This design was run with a modified .lib file in place of the original IHP SG13G2 PDK's. Gate delays, capacitances and power were changed (see the excerpt below), so these are not the results of the original IHP SG13G2. The PDK's .lef, .gds and wire RC files are unchanged.

## config.mk

```make
export PLATFORM = ihp-sg13g2
export DESIGN_NAME = hazard_pipe
export DESIGN_NICKNAME = d
export VERILOG_FILES = /design/src/rtl/hazard_pkg.sv /design/src/rtl/hazard_stage.sv /design/src/rtl/hazard_pipe.sv
export SDC_FILE = /design/constraint.sdc
export NUM_CORES = 1
export LEC_CHECK = 0
export BUFFER_PORTS_ARGS = -buffer_cell sg13g2_buf_2
export CAP_MARGIN = 20
export CORE_MARGIN = 25
export CORE_UTILIZATION = 47
export DETAILED_ROUTE_END_ITERATION = 12
export HOLD_SLACK_MARGIN = 0.1
export LIB_FILES = /design/modified/sg13g2_stdcell_typ_1p20V_25C.lib
export PLACE_DENSITY = 0.8
export SLEW_MARGIN = 10
export SYNTH_ARGS = -nofsm -noshare
export SYNTH_HDL_FRONTEND = slang
export SYNTH_SLANG_ARGS = --single-unit
```

## constraint.sdc

```tcl
create_clock -name clk -period 0.8 [get_ports clk]
set_input_delay 0.04 -clock clk [delete_from_list [all_inputs] [get_ports clk]]
set_output_delay 0.04 -clock clk [all_outputs]
set_load 0.05 [all_outputs]
```

## src/rtl/hazard_pkg.sv

```systemverilog
// hazard_pkg: shared types, constants and the operand forwarding select
// used by the write-back bookkeeping pipeline.
package hazard_pkg;

  localparam int DEF_AW = 5;
  localparam int DEF_TW = 2;

  localparam logic [1:0] FWD_RF = 2'd0;
  localparam logic [1:0] FWD_E  = 2'd1;
  localparam logic [1:0] FWD_M  = 2'd2;
  localparam logic [1:0] FWD_W  = 2'd3;

  typedef struct packed {
    logic              regW;
    logic [DEF_AW-1:0] regWa;
    logic [DEF_TW-1:0] Tnew;
  } stage_t;

  localparam stage_t BUBBLE = '{regW: 1'b0, regWa: '0, Tnew: '0};

  // Nearest writer wins; a nearest writer that is not ready yet
  // hides older ones and yields FWD_RF (the stall covers it).
  function automatic logic [1:0] fwd_sel(
    input logic [DEF_AW-1:0] src,
    input logic              use_e,
    input stage_t            e,
    input stage_t            m,
    input stage_t            w
  );
    logic [1:0] sel;
    sel = FWD_RF;
    if (src == '0) begin
      sel = FWD_RF;
    end else if (use_e && e.regW && e.regWa == src) begin
      sel = (e.Tnew == '0) ? FWD_E : FWD_RF;
    end else if (m.regW && m.regWa == src) begin
      sel = (m.Tnew == '0) ? FWD_M : FWD_RF;
    end else if (w.regW && w.regWa == src) begin
      sel = FWD_W;
    end
    return sel;
  endfunction

endpackage

```

## src/rtl/hazard_stage.sv

```systemverilog
// hazard_stage: one pipeline slice of write-back info with bubble insert,
// $0 normalisation and saturating Tnew decrement; optional rs/rt carry.
// Ports: clk, reset (async low), bubble, dec, in_* -> out_* registered.
module hazard_stage
  import hazard_pkg::*;
#(
  parameter int AW      = DEF_AW,
  parameter int TW      = DEF_TW,
  parameter bit HAS_SRC = 1'b0
) (
  input  logic          clk,
  input  logic          reset,
  input  logic          bubble,
  input  logic          dec,
  input  logic          in_regW,
  input  logic [AW-1:0] in_regWa,
  input  logic [TW-1:0] in_tnew,
  input  logic [AW-1:0] in_rs,
  input  logic [AW-1:0] in_rt,
  output logic          out_regW,
  output logic [AW-1:0] out_regWa,
  output logic [TW-1:0] out_tnew,
  output logic [AW-1:0] out_rs,
  output logic [AW-1:0] out_rt
);

  logic          regW_d, regW_q;
  logic [AW-1:0] regWa_d, regWa_q;
  logic [TW-1:0] tnew_d, tnew_q;

  always_comb begin
    regW_d  = in_regW && (in_regWa != '0);
    regWa_d = regW_d ? in_regWa : '0;
    tnew_d  = '0;
    if (regW_d) begin
      tnew_d = (dec && in_tnew != '0) ? in_tnew - TW'(1) : in_tnew;
    end
    if (bubble) begin
      regW_d  = 1'b0;
      regWa_d = '0;
      tnew_d  = '0;
    end
  end

  always_ff @(posedge clk or negedge reset) begin
    if (!reset) begin
      regW_q  <= 1'b0;
      regWa_q <= '0;
      tnew_q  <= '0;
    end else begin
      regW_q  <= regW_d;
      regWa_q <= regWa_d;
      tnew_q  <= tnew_d;
    end
  end

  assign out_regW  = regW_q;
  assign out_regWa = regWa_q;
  assign out_tnew  = tnew_q;

  if (HAS_SRC) begin : g_src
    logic [AW-1:0] rs_d, rs_q, rt_d, rt_q;

    always_comb begin
      rs_d = bubble ? '0 : in_rs;
      rt_d = bubble ? '0 : in_rt;
    end

    always_ff @(posedge clk or negedge reset) begin
      if (!reset) begin
        rs_q <= '0;
        rt_q <= '0;
      end else begin
        rs_q <= rs_d;
        rt_q <= rt_d;
      end
    end

    assign out_rs = rs_q;
    assign out_rt = rt_q;
  end else begin : g_nosrc
    logic src_unused;
    assign src_unused = ^{in_rs, in_rt};
    assign out_rs = '0;
    assign out_rt = '0;
  end

endmodule

```

## src/rtl/hazard_pipe.sv

```systemverilog
// hazard_pipe: carries write-back info D->E->M->W, bubbles E on isStall,
// and produces D/E-stage operand forwarding selects.
// Ports: clk, reset (async low), isStall, D_* in; E_/M_/W_* and *_fwd_* out.
module hazard_pipe
  import hazard_pkg::*;
#(
  parameter int AW = DEF_AW,
  parameter int TW = DEF_TW
) (
  input  logic          clk,
  input  logic          reset,
  input  logic          isStall,
  input  logic [AW-1:0] D_rs,
  input  logic [AW-1:0] D_rt,
  input  logic          D_regW,
  input  logic [AW-1:0] D_regWa,
  input  logic [TW-1:0] D_Tnew,
  output logic          E_regW,
  output logic          M_regW,
  output logic          W_regW,
  output logic [AW-1:0] E_regWa,
  output logic [AW-1:0] M_regWa,
  output logic [AW-1:0] W_regWa,
  output logic [TW-1:0] E_Tnew,
  output logic [TW-1:0] M_Tnew,
  output logic [AW-1:0] E_rs,
  output logic [AW-1:0] E_rt,
  output logic [1:0]    D_fwd_rs,
  output logic [1:0]    D_fwd_rt,
  output logic [1:0]    E_fwd_rs,
  output logic [1:0]    E_fwd_rt
);

  logic [AW-1:0] m_rs_unused, m_rt_unused;
  logic [AW-1:0] w_rs_unused, w_rt_unused;
  logic [TW-1:0] w_tnew_unused;

  hazard_stage #(.AW(AW), .TW(TW), .HAS_SRC(1'b1)) u_e (
    .clk      (clk),
    .reset    (reset),
    .bubble   (isStall),
    .dec      (1'b0),
    .in_regW  (D_regW),
    .in_regWa (D_regWa),
    .in_tnew  (D_Tnew),
    .in_rs    (D_rs),
    .in_rt    (D_rt),
    .out_regW (E_regW),
    .out_regWa(E_regWa),
    .out_tnew (E_Tnew),
    .out_rs   (E_rs),
    .out_rt   (E_rt)
  );

  hazard_stage #(.AW(AW), .TW(TW), .HAS_SRC(1'b0)) u_m (
    .clk      (clk),
    .reset    (reset),
    .bubble   (1'b0),
    .dec      (1'b1),
    .in_regW  (E_regW),
    .in_regWa (E_regWa),
    .in_tnew  (E_Tnew),
    .in_rs    ({AW{1'b0}}),
    .in_rt    ({AW{1'b0}}),
    .out_regW (M_regW),
    .out_regWa(M_regWa),
    .out_tnew (M_Tnew),
    .out_rs   (m_rs_unused),
    .out_rt   (m_rt_unused)
  );

  // W has no latency left, so its Tnew is fed and held at zero.
  hazard_stage #(.AW(AW), .TW(TW), .HAS_SRC(1'b0)) u_w (
    .clk      (clk),
    .reset    (reset),
    .bubble   (1'b0),
    .dec      (1'b0),
    .in_regW  (M_regW),
    .in_regWa (M_regWa),
    .in_tnew  ({TW{1'b0}}),
    .in_rs    ({AW{1'b0}}),
    .in_rt    ({AW{1'b0}}),
    .out_regW (W_regW),
    .out_regWa(W_regWa),
    .out_tnew (w_tnew_unused),
    .out_rs   (w_rs_unused),
    .out_rt   (w_rt_unused)
  );

  stage_t e_s, m_s, w_s;

  always_comb begin
    e_s       = BUBBLE;
    m_s       = BUBBLE;
    w_s       = BUBBLE;
    e_s.regW  = E_regW;
    e_s.regWa = DEF_AW'(E_regWa);
    e_s.Tnew  = DEF_TW'(E_Tnew);
    m_s.regW  = M_regW;
    m_s.regWa = DEF_AW'(M_regWa);
    m_s.Tnew  = DEF_TW'(M_Tnew);
    w_s.regW  = W_regW;
    w_s.regWa = DEF_AW'(W_regWa);
  end

  always_comb begin
    D_fwd_rs = fwd_sel(DEF_AW'(D_rs), 1'b1, e_s, m_s, w_s);
    D_fwd_rt = fwd_sel(DEF_AW'(D_rt), 1'b1, e_s, m_s, w_s);
    E_fwd_rs = fwd_sel(DEF_AW'(E_rs), 1'b0, e_s, m_s, w_s);
    E_fwd_rt = fwd_sel(DEF_AW'(E_rt), 1'b0, e_s, m_s, w_s);
  end

endmodule

```

## ihp-sg13g2_excerpts/config.mk

```make
# From ihp-sg13g2/config.mk (excerpt)
# A value set with ?= is a default, which the design's own settings replace.
export DONT_USE_CELLS += \
sg13g2_lgcp_1 \
sg13g2_sighold \
sg13g2_slgcp_1 \
sg13g2_dfrbp_2
export CORE_MARGIN ?= 17.5
export PLACE_DENSITY ?= 0.65
export MIN_ROUTING_LAYER    ?= Metal2
export MAX_ROUTING_LAYER    ?= Metal5
```

## ihp-sg13g2_excerpts/tech.lef

```lef
# From ihp-sg13g2/lef/sg13g2_tech.lef (excerpt)
LAYER Metal1
  TYPE ROUTING ;
  DIRECTION HORIZONTAL ;
  PITCH 0.42 ;
  WIDTH 0.16 ;
END Metal1
LAYER Metal2
  TYPE ROUTING ;
  DIRECTION VERTICAL ;
  PITCH 0.48 ;
  WIDTH 0.20 ;
END Metal2
LAYER Metal3
  TYPE ROUTING ;
  DIRECTION HORIZONTAL ;
  PITCH 0.42 ;
  WIDTH 0.20 ;
END Metal3
LAYER Metal4
  TYPE ROUTING ;
  DIRECTION VERTICAL ;
  PITCH 0.48 ;
  WIDTH 0.20 ;
END Metal4
LAYER Metal5
  TYPE ROUTING ;
  DIRECTION HORIZONTAL ;
  PITCH 0.42 ;
  WIDTH 0.20 ;
END Metal5
# From ihp-sg13g2/lef/sg13g2_stdcell.lef (excerpt)
SITE CoreSite
  CLASS CORE ;
  SIZE 0.48 BY 3.78 ;
END CoreSite
```

## ihp-sg13g2_excerpts/setRC.tcl

```tcl
# From ihp-sg13g2/setRC.tcl (excerpt)
# Resistance in kohm and capacitance in pF, per um of wire. Final timing uses extracted values instead.
set_layer_rc -layer Metal2 -resistance 2.53519E-03 -capacitance 1.69121E-04
set_layer_rc -layer Metal3 -resistance 1.54329E-03 -capacitance 1.82832E-04
set_layer_rc -layer Metal4 -resistance 6.31424E-04 -capacitance 1.66454E-04
set_layer_rc -layer Metal5 -resistance 6.84051E-04 -capacitance 8.57431E-05
set_wire_rc -signal -resistance 2.07259E-03 -capacitance 1.73072E-04
set_wire_rc -clock -resistance 2.48603E-03 -capacitance 1.44812E-04
```

## ihp-sg13g2_excerpts/modified/cells.lib

```liberty
/* Modified .lib (not the original IHP SG13G2 values) */
/* Excerpt of the modified library that the flow read. Cells: for some kinds of gate, the type with
   the most instances after synthesis of the first run. Some cells of the worst setup path after
   layout of the first run are included. Some of that path's arcs have their delay table, with only
   the index points near the path's slews and loads. Where several tables fit an arc's edges, the
   slowest sets its delay; tables that set no delay on this path are left out. The other tables are
   samples, cut to their first index points. Other cells, attributes and tables are omitted. */
/* /design/modified/sg13g2_stdcell_typ_1p20V_25C.lib (modified) */
library (sg13g2_stdcell_typ_1p20V_25C) {
  delay_model : table_lookup;
  capacitive_load_unit (1,pf);
  leakage_power_unit : "1pW";
  time_unit : "1ns";
  voltage_unit : "1V";
  input_threshold_pct_fall : 50;
  input_threshold_pct_rise : 50;
  nom_voltage : 1.2;
  output_threshold_pct_fall : 50;
  output_threshold_pct_rise : 50;
  slew_lower_threshold_pct_fall : 20;
  slew_lower_threshold_pct_rise : 20;
  slew_upper_threshold_pct_fall : 80;
  slew_upper_threshold_pct_rise : 80;
  power_lut_template (POWER_7x7ds1) {
    variable_1 : input_transition_time;
    variable_2 : total_output_net_capacitance;
  }
  lu_table_template (TIMING_DELAY_7x7ds1) {
    variable_1 : input_net_transition;
    variable_2 : total_output_net_capacitance;
  }
  power_lut_template (passive_POWER_7x1ds1) {
    variable_1 : input_transition_time;
  }
  cell (sg13g2_a21oi_1) {
    area : 9.072;
    cell_leakage_power : 45.7908;
    pin (Y) {
      direction : "output";
      function : "!((A1*A2)+B1)";
      timing () {
        related_pin : "A1";
        timing_sense : negative_unate;
        timing_type : combinational;
        cell_rise (TIMING_DELAY_7x7ds1) {
          index_1 ("0.0186, 0.0966, 0.174");
          index_2 ("0.001, 0.0234");
          values ( \
            "0.0281461, 0.107222", \
            "0.0435887, 0.126697", \
            "0.052042, 0.143071" \
          );
        }
      }
    }
    pin (A1) {
      direction : "input";
      capacitance : 0.00283308;
      rise_capacitance : 0.00280676;
      fall_capacitance : 0.0028594;
    }
    pin (A2) {
      direction : "input";
      capacitance : 0.00286652;
      rise_capacitance : 0.00291007;
      fall_capacitance : 0.00282297;
    }
    pin (B1) {
      direction : "input";
      capacitance : 0.00270559;
      rise_capacitance : 0.00277187;
      fall_capacitance : 0.00263932;
    }
  }
  cell (sg13g2_and2_1) {
    area : 9.072;
    cell_leakage_power : 85.3182;
    pin (X) {
      direction : "output";
      function : "(A*B)";
      internal_power () {
        related_pin : "B";
        rise_power (POWER_7x7ds1) {
          index_1 ("0.0186, 0.0966");
          index_2 ("0.001, 0.0234");
          values ( \
            "0.00818467, 0.00860622", \
            "0.00792645, 0.00830381" \
          );
        }
      }
    }
    pin (A) {
      direction : "input";
      capacitance : 0.00244086;
      rise_capacitance : 0.0024426;
      fall_capacitance : 0.00243911;
    }
    pin (B) {
      direction : "input";
      capacitance : 0.00243468;
      rise_capacitance : 0.00248592;
      fall_capacitance : 0.00238343;
    }
  }
  cell (sg13g2_and3_1) {
    area : 12.7008;
    pin (X) {
      direction : "output";
      function : "(A*B*C)";
      timing () {
        related_pin : "B";
        timing_sense : positive_unate;
        timing_type : combinational;
        cell_rise (TIMING_DELAY_7x7ds1) {
          index_1 ("0.0186, 0.0966");
          index_2 ("0.001, 0.0234, 0.039");
          values ( \
            "0.100096, 0.176318, 0.220864", \
            "0.131079, 0.208029, 0.252612" \
          );
        }
      }
    }
    pin (A) {
      direction : "input";
      capacitance : 0.00243429;
      rise_capacitance : 0.00242746;
      fall_capacitance : 0.00244112;
    }
    pin (B) {
      direction : "input";
      capacitance : 0.00241383;
      rise_capacitance : 0.00245427;
      fall_capacitance : 0.0023734;
    }
    pin (C) {
      direction : "input";
      capacitance : 0.00242158;
      rise_capacitance : 0.00247355;
      fall_capacitance : 0.00236962;
    }
  }
  cell (sg13g2_buf_1) {
    area : 7.2576;
    cell_leakage_power : 84.9441;
    pin (X) {
      direction : "output";
      function : "A";
    }
    pin (A) {
      direction : "input";
      capacitance : 0.00287451;
      rise_capacitance : 0.00291177;
      fall_capacitance : 0.00283724;
    }
  }
  cell (sg13g2_buf_8) {
    area : 23.5872;
    pin (X) {
      direction : "output";
      function : "A";
      timing () {
        related_pin : "A";
        timing_sense : positive_unate;
        timing_type : combinational;
        cell_fall (TIMING_DELAY_7x7ds1) {
          index_1 ("0.0186, 0.0966");
          index_2 ("0.001, 0.1872");
          values ( \
            "0.044759, 0.0912946", \
            "0.0711406, 0.118535" \
          );
        }
      }
    }
    pin (A) {
      direction : "input";
      capacitance : 0.0108785;
      rise_capacitance : 0.0110602;
      fall_capacitance : 0.0106969;
    }
  }
  cell (sg13g2_dfrbpq_1) {
    area : 48.9888;
    cell_leakage_power : 260.363;
    pin (Q) {
      direction : "output";
      function : "IQ";
    }
    pin (CLK) {
      direction : "input";
      capacitance : 0.0025758;
      rise_capacitance : 0.0027615;
      fall_capacitance : 0.00235916;
      internal_power () {
        rise_power (passive_POWER_7x1ds1) {
          index_1 ("0.0186, 0.0966");
          values ( \
            "0.0115991, 0.0111935" \
          );
        }
      }
    }
    pin (D) {
      direction : "input";
      capacitance : 0.00132025;
      rise_capacitance : 0.00131086;
      fall_capacitance : 0.00132964;
    }
    pin (RESET_B) {
      direction : "input";
      capacitance : 0.00473059;
      rise_capacitance : 0.00473983;
      fall_capacitance : 0.00472289;
    }
    ff (IQ,IQN) {
      clear : "RESET_B'";
      clocked_on : "CLK";
      next_state : "D";
    }
  }
  cell (sg13g2_dfrbpq_2) {
    area : 50.8032;
    pin (Q) {
      direction : "output";
      function : "IQ";
      timing () {
        related_pin : "CLK";
        timing_sense : non_unate;
        timing_type : rising_edge;
        cell_fall (TIMING_DELAY_7x7ds1) {
          index_1 ("0.0186, 0.0966");
          index_2 ("0.001, 0.0468");
          values ( \
            "0.170132, 0.233752", \
            "0.20846, 0.272007" \
          );
        }
      }
    }
    pin (CLK) {
      direction : "input";
      capacitance : 0.00258453;
      rise_capacitance : 0.00277054;
      fall_capacitance : 0.00236751;
    }
    pin (D) {
      direction : "input";
      capacitance : 0.00132365;
      rise_capacitance : 0.0013144;
      fall_capacitance : 0.00133291;
    }
    pin (RESET_B) {
      direction : "input";
      capacitance : 0.00477157;
      rise_capacitance : 0.0047812;
      fall_capacitance : 0.00476354;
    }
    ff (IQ,IQN) {
      clear : "RESET_B'";
      clocked_on : "CLK";
      next_state : "D";
    }
  }
  cell (sg13g2_mux2_1) {
    area : 18.144;
    cell_leakage_power : 130.56;
    pin (X) {
      direction : "output";
      function : "(!S*A0)+(S*A1)";
      timing () {
        related_pin : "A0";
        timing_sense : positive_unate;
        timing_type : combinational;
        cell_rise (TIMING_DELAY_7x7ds1) {
          index_1 ("0.0186, 0.0966, 0.174");
          index_2 ("0.001, 0.0234");
          values ( \
            "0.0458799, 0.0868911", \
            "0.0665036, 0.107708", \
            "0.0805379, 0.122261" \
          );
        }
      }
    }
    pin (A0) {
      direction : "input";
      capacitance : 0.00347569;
      rise_capacitance : 0.00352876;
      fall_capacitance : 0.0034226;
    }
    pin (A1) {
      direction : "input";
      capacitance : 0.00360576;
      rise_capacitance : 0.00365862;
      fall_capacitance : 0.0035529;
    }
    pin (S) {
      direction : "input";
      capacitance : 0.00631289;
      rise_capacitance : 0.00637074;
      fall_capacitance : 0.00625504;
    }
  }
  cell (sg13g2_nand2b_1) {
    area : 9.072;
    cell_leakage_power : 54.0196;
    pin (Y) {
      direction : "output";
      function : "!(!A_N*B)";
      timing () {
        related_pin : "A_N";
        timing_sense : positive_unate;
        timing_type : combinational;
        cell_fall (TIMING_DELAY_7x7ds1) {
          index_1 ("0.0186, 0.0966");
          index_2 ("0.001, 0.0234");
          values ( \
            "0.0438552, 0.11108", \
            "0.0664007, 0.134041" \
          );
        }
      }
    }
    pin (A_N) {
      direction : "input";
      capacitance : 0.00204038;
      rise_capacitance : 0.00206761;
      fall_capacitance : 0.00201316;
    }
    pin (B) {
      direction : "input";
      capacitance : 0.00275309;
      rise_capacitance : 0.00286078;
      fall_capacitance : 0.00264541;
    }
  }
  cell (sg13g2_nor2b_1) {
    area : 9.072;
    cell_leakage_power : 109.417;
    pin (Y) {
      direction : "output";
      function : "!(A+!B_N)";
    }
    pin (A) {
      direction : "input";
      capacitance : 0.0026019;
      rise_capacitance : 0.00266767;
      fall_capacitance : 0.00253613;
    }
    pin (B_N) {
      direction : "input";
      capacitance : 0.00201668;
      rise_capacitance : 0.00204356;
      fall_capacitance : 0.00198981;
    }
  }
  cell (sg13g2_nor4_2) {
    area : 21.7728;
    pin (Y) {
      direction : "output";
      function : "!(A+B+C+D)";
      timing () {
        related_pin : "D";
        timing_sense : negative_unate;
        timing_type : combinational;
        cell_fall (TIMING_DELAY_7x7ds1) {
          index_1 ("0.0186, 0.0966");
          index_2 ("0.001, 0.0468");
          values ( \
            "0.018629, 0.0601533", \
            "0.037352, 0.0971297" \
          );
        }
      }
    }
    pin (A) {
      direction : "input";
      capacitance : 0.0051254;
      rise_capacitance : 0.00506619;
      fall_capacitance : 0.00518461;
    }
    pin (B) {
      direction : "input";
      capacitance : 0.00508827;
      rise_capacitance : 0.00507283;
      fall_capacitance : 0.00510371;
    }
    pin (C) {
      direction : "input";
      capacitance : 0.00504813;
      rise_capacitance : 0.00507313;
      fall_capacitance : 0.00502313;
    }
    pin (D) {
      direction : "input";
      capacitance : 0.00492523;
      rise_capacitance : 0.00508963;
      fall_capacitance : 0.00476084;
    }
  }
  cell (sg13g2_xor2_1) {
    area : 14.5152;
    cell_leakage_power : 133.068;
    pin (X) {
      direction : "output";
      function : "(A^B)";
      timing () {
        related_pin : "B";
        timing_sense : positive_unate;
        timing_type : combinational;
        when : "!A";
        cell_fall (TIMING_DELAY_7x7ds1) {
          index_1 ("0.0186, 0.0966");
          index_2 ("0.001, 0.0234");
          values ( \
            "0.0599137, 0.104988", \
            "0.0830117, 0.129155" \
          );
        }
      }
      internal_power () {
        related_pin : "B";
        rise_power (POWER_7x7ds1) {
          index_1 ("0.0186, 0.0966");
          index_2 ("0.001, 0.0234, 0.039");
          values ( \
            "0.014472, 0.0136193, 0.0131784", \
            "0.0130528, 0.0129397, 0.0126549" \
          );
        }
      }
    }
    pin (A) {
      direction : "input";
      capacitance : 0.00557291;
      rise_capacitance : 0.00563924;
      fall_capacitance : 0.00550657;
    }
    pin (B) {
      direction : "input";
      capacitance : 0.00498154;
      rise_capacitance : 0.00506027;
      fall_capacitance : 0.00490282;
    }
  }
}
```

Results with the modified .lib:
Word level (Yosys, flattened, before mapping)
Index checks and enable logic that the tools add are counted.
Widths: inputs -> output; s select.
Operators by class
  add/subtract/negate cells: 1
  eq/ne operators: 10
  mux-type cells: 27
  reductions and logical operators: 23
Operator list (count)
  $eq 5x5->1: 10
  $mux 2: 19
  $mux 5: 6
  $logic_not 5->1: 4
  $reduce_bool 5->1: 3
  $logic_and 1x1->1: 13
  $logic_not 2->1: 2
  $mux 1: 2
  $reduce_bool 2->1: 1
  $sub 2x1->2 const B: 1
Word-level totals
  flip-flop bits (word level): 32
  input bits: 21
  output and inout bits: 40
  word-level logic and storage cells: 71

Longest topological paths before layout
Gate-level depths: netlist of the first run.
  depth in word-level cells: 6
  depth in mapped cells: 5
  gate-level depth less buffers: 5

Modules after synthesis
Synthesis of the first run repeated with hierarchy kept, for this count alone.
Unflattened totals
  cells, all modules: 212
  area total of the unflattened synthesis: 3588.9 µm²
By module, submodules not included
  hazard_pipe: times used 1, cells an instance 100, area each 1262.8 µm², seq. area each 0.0 µm²
  hazard_stage at u_m ...: times used 2, cells an instance 34, area each 606.0 µm², seq. area each 391.9 µm²
  hazard_stage at u_e: times used 1, cells an instance 44, area each 1114.0 µm², seq. area each 881.8 µm²

Worst setup path after synthesis of the first run
Ideal clock, no wire load.
  path type: reg-to-output
  from: register u_m.regWa_q[4] (netlist: u_m.out_regWa[4])
  to: output E_fwd_rs[1]
  arrival: 1.426 ns
  path slack: -0.666 ns
  cell stages (with the launch flop): 6
  buffers on the path: 0
  cells stage by stage: dfrbpq_1 -> xor2_1 -> nor4_1 -> and3_1 -> nor4_1 -> nand2b_1
On the way
  cells in the longest elaborated chain, start to end: 4
RTL lines
  start, declared: RTL line hazard_stage.sv:28  | logic [AW-1:0] regWa_d, regWa_q;
  start signal, assigned: RTL line hazard_stage.sv:52  | regWa_q <= regWa_d;
  $eq 5x5->1: RTL line hazard_pkg.sv:36  | end else if (m.regW && m.regWa == src) begin
  $logic_and 1x1->1: RTL line hazard_pkg.sv:36
  $mux 2: RTL line hazard_pkg.sv:36
  $mux 2: RTL line hazard_pkg.sv:32  | if (src == '0) begin
  end, declared: RTL line hazard_pipe.sv:30  | output logic [1:0] E_fwd_rs,
Every way passes these cells.

Worst setup path in the final report of the first run
  from: register u_m.regWa_q[0] (netlist: u_m.out_regWa[0])
  to: output E_fwd_rt[1]
On the way
  cells in the longest elaborated chain, start to end: 4
RTL lines
  $eq 5x5->1: RTL line hazard_pkg.sv:36
  $logic_and 1x1->1: RTL line hazard_pkg.sv:36
  $mux 2: RTL line hazard_pkg.sv:36
  $mux 2: RTL line hazard_pkg.sv:32
  end, declared: RTL line hazard_pipe.sv:31  | output logic [1:0] E_fwd_rt
Every way passes these cells.

The excerpt's cells in the synthesized netlist of the first run
Instances and area
  dfrbpq_1: count 32, area 1567.6 µm²
  xor2_1: count 30, area 435.5 µm²
  and2_1: count 22, area 199.6 µm²
  nor2b_1: count 15, area 136.1 µm²
  and3_1: count 6, area 76.2 µm²
  nand2b_1: count 5, area 45.4 µm²
  nor4_2: count 2, area 43.5 µm²
  mux2_1: count 2, area 36.3 µm²
  a21oi_1: count 2, area 18.1 µm²
  buf_1: count 1, area 7.3 µm²
  other types (8): count 54, area 626.0 µm²
  total: count 171, area 3191.5 µm²

Worst setup path after layout of the first run, arc by arc
With extracted wires. A load is pins plus wire; the timer also models wire resistance, so a delay can differ from the table's value at that load.
Start of the path
  path type: reg-to-output
  launch clock arrival: 0.1527 ns
Arcs
  dfrbpq_2: arc CLK->Q, edge in and out rise->fall, input wire delay 0.0000 ns, input transition 0.0268 ns, fanout 6, output load 0.0352 pF, arc delay 0.2211 ns, arrival at the output 0.3738 ns
  buf_1: arc A->X, edge in and out fall->fall, input wire delay 0.0006 ns, input transition 0.0679 ns, fanout 1, output load 0.0054 pF, arc delay 0.0600 ns, arrival at the output 0.4344 ns
  xor2_1: arc B->X, edge in and out fall->fall, input wire delay 0.0000 ns, input transition 0.0197 ns, fanout 1, output load 0.0061 pF, arc delay 0.0704 ns, arrival at the output 0.5049 ns
  nor4_2: arc A->Y, edge in and out fall->rise, input wire delay 0.0000 ns, input transition 0.0413 ns, fanout 1, output load 0.0038 pF, arc delay 0.1072 ns, arrival at the output 0.6122 ns
  and3_1: arc B->X, edge in and out rise->rise, input wire delay 0.0000 ns, input transition 0.0770 ns, fanout 2, output load 0.0103 pF, arc delay 0.1552 ns, arrival at the output 0.7674 ns
  nor4_2: arc D->Y, edge in and out rise->fall, input wire delay 0.0001 ns, input transition 0.0619 ns, fanout 2, output load 0.0070 pF, arc delay 0.0358 ns, arrival at the output 0.8033 ns
  nand2b_1: arc A_N->Y, edge in and out fall->fall, input wire delay 0.0000 ns, input transition 0.0274 ns, fanout 1, output load 0.0126 pF, arc delay 0.0812 ns, arrival at the output 0.8844 ns
  buf_8: arc A->X, edge in and out fall->fall, input wire delay 0.0001 ns, input transition 0.0588 ns, fanout 1, output load 0.0536 pF, arc delay 0.0712 ns, arrival at the output 0.9558 ns
At the end point
  arrival: 0.9566 ns
  data required time: 0.7600 ns
  path slack: -0.1966 ns

Results with the modified .lib:
==> results of run 1 <==
[flip-flops by register name, summed over array words and instances (netlist names)]
name / cells
u_e.out_tnew: 2
u_e.out_rs: 5
u_w.out_regWa: 5
u_m.out_regW: 1
u_e.out_regW: 1
u_e.out_rt: 5
u_w.out_regW: 1
u_m.out_regWa: 5
u_m.out_tnew: 2
u_e.out_regWa: 5
[worst max-delay path by stage]
| stage | start | end | slack, ps | depth (start not counted) |
|---|---|---|---|---|
| 6_report | u_m.out_regWa[0] | E_fwd_rt[1] | -200 | 7 |
| 5_1_grt | u_m.out_regWa[1] | E_fwd_rs[1] | -280 | 7 |
| 3_3_place_gp | u_m.out_regWa[1] | D_fwd_rt[1] | -30 | 6 |
| 3_5_place_dp | u_m.out_regWa[4] | D_fwd_rs[1] | -50 | 6 |
| 4_1_cts | u_m.out_regWa[4] | E_fwd_rt[1] | -190 | 7 |
| 2_1_floorplan | u_m.out_regWa[4] | E_fwd_rs[1] | -240 | 5 |
[placed cells by master (no fill, tap or decap), drive strengths merged]
| cell type | netlist | routed |
|---|---|---|
| mux2 | 2 | 2 |
| nand4 | 3 | 3 |
| nor4 | 16 | 16 |
| and3 | 6 | 6 |
| nand2 | 5 | 5 |
| a21oi | 2 | 2 |
| nor2b | 15 | 15 |
| and2 | 22 | 22 |
| nand3b | 4 | 4 |
| nor2 | 5 | 5 |
| dfrbpq | 32 | 32 |
| nand2b | 5 | 5 |
| xnor2 | 20 | 20 |
| xor2 | 30 | 30 |
| buf | 1 | 123 |
| nand3 | 2 | 2 |
| nor3 | 1 | 1 |
| dlygate4sd3 | 0 | 18 |
[worst min-delay path, stage by stage]
cell     delay (ps)
buf_2            50
buf_1            80
nor2b_1          60
[metal layers]
layer,vias to the layer above,wire length [µm]
Metal5,-,0
Metal3,40,3640
Metal1,887,-
Metal4,0,259
Metal2,744,4320
[cells by family after synthesis]
group	Yosys count	share of synthesized area, %
simple gates	84	26.2
xor+xnor	50	22.7
flops	32	49.1
compound gates	2	0.569
mux	2	1.14
buf+inv	1	0.227
[stage by stage]
stage	hold WS [ps]	power, W	setup TNS [ps]
floorplan	118	0.00269	-707
global placement	175	0.00288	-79.9
detailed placement	175	0.00289	-151
CTS	101	0.00389	-1320
global route	108	0.00403	-1920
finish	112	0.00389	-1330
[layout make-up]
type | count | share of cell area [%]
timing repair buffer | 128 | 27.7
sequential | 32 | 33.5
multi-input combinational | 138 | 35.5
clock buffer | 13 | 3.32
[power breakdown]
part / switching, W / internal (W)
clock network: 0.000373 / 0.000557
registers: 0.0000345 / 0.00235
logic: 0.000259 / 0.000319
[what timing repair did]
action                                 in CTS  in global routing
pin swaps                                  10                  7
setup buffers                               6                  6
gates cloned                                0                  0
setup endpoints to repair                   8                  8
endpoints found under the hold margin      19                  0
hold buffers                               18                  0
resized for setup                          21                  3
==> key figures, run 1 <==
Setup path
  • R2R setup slack: approximately 70 ps
  • Sort of element at the end of the critical path: primary output
  • Worst reg2reg path depth: 5
  • Most repeated library cell on the critical path: nor4_2
  • Cell with the largest stage delay on the worst path: dfrbpq_2
  • Start-to-end type of the worst setup path: reg -> out
  • Worst path bufs/invs: 2
  • Worst reg2reg path startpoint: u_e.out_regWa[1]
  • Biggest cell delay along the critical path: approximately 220 ps
  • Element type at the critical path start: flip-flop
  • Crit path arrival time: 960 ps
  • Cell family with most CP delay: simple AND/OR/NAND/NOR gates
  • Cell breakdown of the critical path: buf_1 > xor2_1 > nor4_2 > and3_1 > nor4_2 > nand2b_1 > buf_8
  • Critical path fanouts, max: 6
  • Worst flop-to-flop path endpoint: u_m.out_tnew[1]
  • Required time worst endpoint: 760 ps

Final layout
  • Final design area excluding fillers: 4810 µm²
  • Count of non-filler cells in the finished layout: 311
  • Area Growth Syn to Fin: 50.8%
  • Net total in the final layout: 330
  • Share of cells above drive strength 1: 36.3%
  • Utilization of the core after routing: ~74%
  • Final-layout fill cell count: 256
  • Sequential standard cell area: 1610 µm²
  • Antenna diodes: 0
  • Multi-input logic area: 1710 µm²

Detailed routing
  • Routed via count divided by cell count: 5.37
  • Routed via count: 1671
  • DRT iter0 DRCs: 87
  • Number of detailed-routing iterations run before antenna repair: 4
  • Final wirelength: 8220 µm
  • Post-route ant nets: 0
  • Detailed-route DRC error count: 0
  • Mean routed wirelength per cell: ~26 µm

Timing
  • Number of max-fanout violations in the final report: 0
  • Highest clock rate: 1000 MHz
  • Final Max Tran Viols: 0
  • Post-route clock skew: 2.10 ps
  • Minimum clock period: 997 ps
  • Unrepaired setup endpoints after global routing: true
  • Post-route fraction of the period consumed by the critical path: 125%
  • Slew at the pin closest to its max-slew limit: 183 ps
  • Relative max-transition margin: between 90% and 100%
  • Number of failing setup endpoints in the final timing report: 8
  • Number of failing hold endpoints at the final stage: 0
  • Setup slack after layout: -197 ps

Synth
  • Dominant cell by count in the synthesized netlist: dfrbpq_1
  • Cell types with the largest area share after synthesis: dfrbpq_1 (49%), xor2_1 (14%), xnor2_1 (9.1%)
  • Cells after Synth: 171
  • Predominant post-synthesis flop cell: dfrbpq_1
  • Count of distinct cell types in the synthesized netlist: 18
  • Avg Cell Area, Syn: 18.7 µm²
  • Register bit count reported by yosys: 32
  • Post-Syn Area: 3190 µm²
  • Sequential element share of the synthesized area: 49.1%
  • Fraction of synthesized cell area taken by the top area cell type: 49.1%
  • Leading area contributor after synthesis: dfrbpq_1
  • Net Count, Synth: 192
  • Synth warnings: 1
  • Commonest cells in the synthesized netlist: dfrbpq_1 (32), xor2_1 (30), and2_1 (22)

Global route
  • Global Route Metal4 Usage: 0%
  • Overall fraction of global-route tracks in use: 6.47%
  • Vias in the first global route: ~1700
  • Antenna violations before repair: 0
  • Total congestion overflow after global routing: 0
  • GR Util Metal2: approximately 16%
  • Metal3 track demand over resource in global routing: 10.3%
  • First-pass GRT wire length: 12400 µm
  • Largest net degree at the start of global routing: 9
  • Peak-usage layer in the global routing report: Metal2

Worst hold path
  • Hold Path End: u_e.out_rt[3]
  • Hold_sp: D_rt[3]
  • Worst min-delay path class: in -> reg
  • Worst Hold Path Cells: 3

Clock tree
  • Total number of H-tree levels: 3
  • CTS Root Cell: buf_4
  • Maximum count of clock buffers along a single path: 2
  • Clock latency reported for the late side of the worst-skew pair: 150 ps
  • Total clock buffers created by CTS: 9
  • Clock-pin slew of the registers on the worst-case setup and hold paths: 30 ps
  • CTS tree: done
  • CTS sink count: 32

Die
  • Core box area: 6480 µm²
  • Die Span Y: 132 µm
  • I/O pins: ~60
  • Die area: 17500 µm²
  • Die width: 132 µm
  • Effective utilization at floorplan: 49.3%
  • Number of rows created at floorplan: 21
  • Taps Inserted: 0

Job
  • Number of max-cap violations: 0

Place
  • Worst Setup Slack post-DPL: -46.7 ps
  • Count of input and output buffers: 60
  • Total instance count after detailed placement: ~270
  • RD Place Congestion: 0.559
  • Half-perimeter wire length of the detailed placement result: 6150 µm
  • Instance area at placement: 4090 µm²

Pwr
  • Worst ir drop on vdd: 0.00764 V
  • Power per unit of standard cell area: 809 nW/µm²
  • Static leakage: 110 nW

Outcome
  • Violated checks: negative setup slack
  • Result of the run: finished, violations left
Power figures use the tool's default switching activity.
==> run 2: changes to the inputs <==
- CORE_UTILIZATION: 47 -> 50
- PLACE_DENSITY: 0.8 -> 0.81
- clock period: 0.8 -> 0.95 ns (I/O delays scaled with it)
Results with the modified .lib:
==> run 2 against run 1 <==
Compared with the run above:
- worst setup slack improved by 130 ps
- final cell count fell by 3.5%
- the run still ends with negative setup slack unresolved
- total power fell by 16%
- clock power fell by 16%
- via count rose by 2.2%
==> key figures, run 2 (same netlist as run 1, synthesis figures left out) <==
Timing
  • Setup slack after layout: -65.7 ps
  • Post-route fraction of the period consumed by the critical path: 107%
  • Worst hold slack across all endpoints: roughly 140 ps
  • Number of failing hold endpoints at the final stage: 0
  • Minimum clock period: ~1000 ps
  • Slew at the pin closest to its max-slew limit: 166 ps
  • Final Max Tran Viols: 0
  • Number of max-fanout violations in the final report: 0
  • Post-route clock skew: 2.03 ps
  • Number of failing setup endpoints in the final timing report: 6
  • Relative max-transition margin: 93.4%
  • Highest clock rate: 985 MHz
  • Unrepaired setup endpoints after global routing: true

Die
  • Core box area: 5990 µm²
  • Taps Inserted: 0
  • Die width: 130 µm
  • Effective utilization at floorplan: 53.3%
  • Number of rows created at floorplan: 20
  • I/O pins: 61
  • Die area: 16900 µm²
  • Die Span Y: 130 µm

Detailed routing
  • Metal3 wire length: around 3600 µm
  • Mean routed wirelength per cell: 28.1 µm
  • Routed via count divided by cell count: 5.69
  • Number of detailed-routing iterations run before antenna repair: 4
  • Metal2 wire length: 4490 µm
  • Wire length on Metal4: 354 µm
  • Final wirelength: 8420 µm
  • Post-route ant nets: 0
  • DRT iter0 DRCs: ~100
  • Topmost layer with routed signal wires: Metal5
  • Routed via count: 1707
  • Detailed-route DRC error count: 0

Global route
  • Overall fraction of global-route tracks in use: 6.85%
  • Antenna violations before repair: 0
  • Largest net degree at the start of global routing: 9
  • Vias in the first global route: between 1500 and 2000
  • Total congestion overflow after global routing: 0
  • First-pass GRT wire length: 12600 µm

Final layout
  • Area Growth Syn to Fin: 48.8%
  • Most common cell after layout, fill and taps aside: buf_2
  • Share of cells above drive strength 1: between 30% and 40%
  • Utilization of the core after routing: 79.3%
  • Most used cells in the layout excluding fill and tap cells: buf_2 (54), buf_1 (37), xor2_1 (30), dfrbpq_2 (23), and2_1 (21)
  • Antenna diodes: 0
  • Net total in the final layout: 319

Setup path
  • Cell breakdown of the critical path: xor2_1 > nor4_2 > and3_1 > mux2_1 > and2_1 > buf_4
  • R2R setup slack: 190 ps
  • Critical path fanouts, max: 3
  • Start-to-end type of the worst setup path: reg -> out
  • Element type at the critical path start: flip-flop
  • Sort of element at the end of the critical path: primary output
  • Cell with the largest stage delay on the worst path: dfrbpq_2
  • Biggest cell delay along the critical path: 210 ps
  • Required time worst endpoint: 900 ps
  • Crit path arrival time: just under 1000 ps

Place
  • Count of input and output buffers: 60
  • RD Place Congestion: 0.571
  • Worst Setup Slack post-DPL: 46.8 ps
  • Half-perimeter wire length of the detailed placement result: 6150 µm

Clock tree
  • Total number of H-tree levels: 3
  • CTS Root Cell: buf_4
  • Maximum count of clock buffers along a single path: 2
  • Clock-pin slew of the registers on the worst-case setup and hold paths: 30 ps
  • CTS tree: done
  • Clock latency reported for the late side of the worst-skew pair: 160 ps
  • Total clock buffers created by CTS: 9
  • CTS sink count: 32

Pwr
  • Static leakage: 87.4 nW
  • Power per unit of standard cell area: 690 nW/µm²
  • Worst ir drop on vdd: 0.00537 V

Worst hold path
  • Worst min-delay path class: in -> reg

Job
  • Number of max-cap violations: 0

Outcome
  • Violated checks: negative setup slack
  • Result of the run: finished, violations left
## run 2: layout make-up
type	instances	area, µm²
multi-input cells	138	1720
fillers	232	1240
repair buffers	117	1260
flip-flops and latches	32	1610
clock buffers	13	160
## run 2: critical path: cells and delay by family (launching register included)
kind,cells,cell delay (ps)
AND/OR/NAND/NOR,3,370
multiplexers,1,60
flip-flops,1,210
XOR/XNOR,1,90
buffers and inverters,1,90
## run 2: path summary, 6_finish.rpt
path / start / end / cells after the start
setup reg to reg: u_e.out_regWa[0] / u_m.out_tnew[1] / 5
min in group asynchronous: reset / u_e.out_regWa[1] / 2
setup / recovery: u_w.out_regWa[0] / D_fwd_rt[1] / 6
max in group asynchronous: reset / u_w.out_regW / 4
hold / removal: D_regW / u_e.out_regWa[2] / 3
hold reg to reg: u_e.out_tnew[0] / u_m.out_tnew[0] / 1
## run 2: per-layer routing
| layer | track usage [%] | up-vias |
|---|---|---|
| Metal1 | - | 861 |
| Metal2 | 18.1 | 780 |
| Metal3 | 10.2 | 64 |
| Metal4 | 0 | 2 |
| Metal5 | 0 | - |
## run 2: report_power, final
group | internal, W | switching, W
Clock | 0.000469 | 0.000311
Combinational | 0.000267 | 0.000217
Sequential | 0.00198 | 0.0000346
Total | 0.00271 | 0.000563
## run 2: timing repair
item / in CTS / in global routing
resized for setup: 17 / 11
endpoints found under the setup margin: 8 / 8
hold buffers: 19 / 0
pin swaps: 18 / 9
setup buffers: 14 / 12
endpoints found under the hold margin: 20 / 0
## run 2: stage by stage
stage                     cells  instance area [µm²]  total power [W]  TNS (ps)
after detailed placement    242                 3880          0.00242         0
final                       300                 4750          0.00328      -249
after floorplan             171                 3260          0.00227      -190
after global routing        300                 4750          0.00340      -709
after CTS                   288                 4580          0.00328      -191
after global placement      242                 3880          0.00241         0
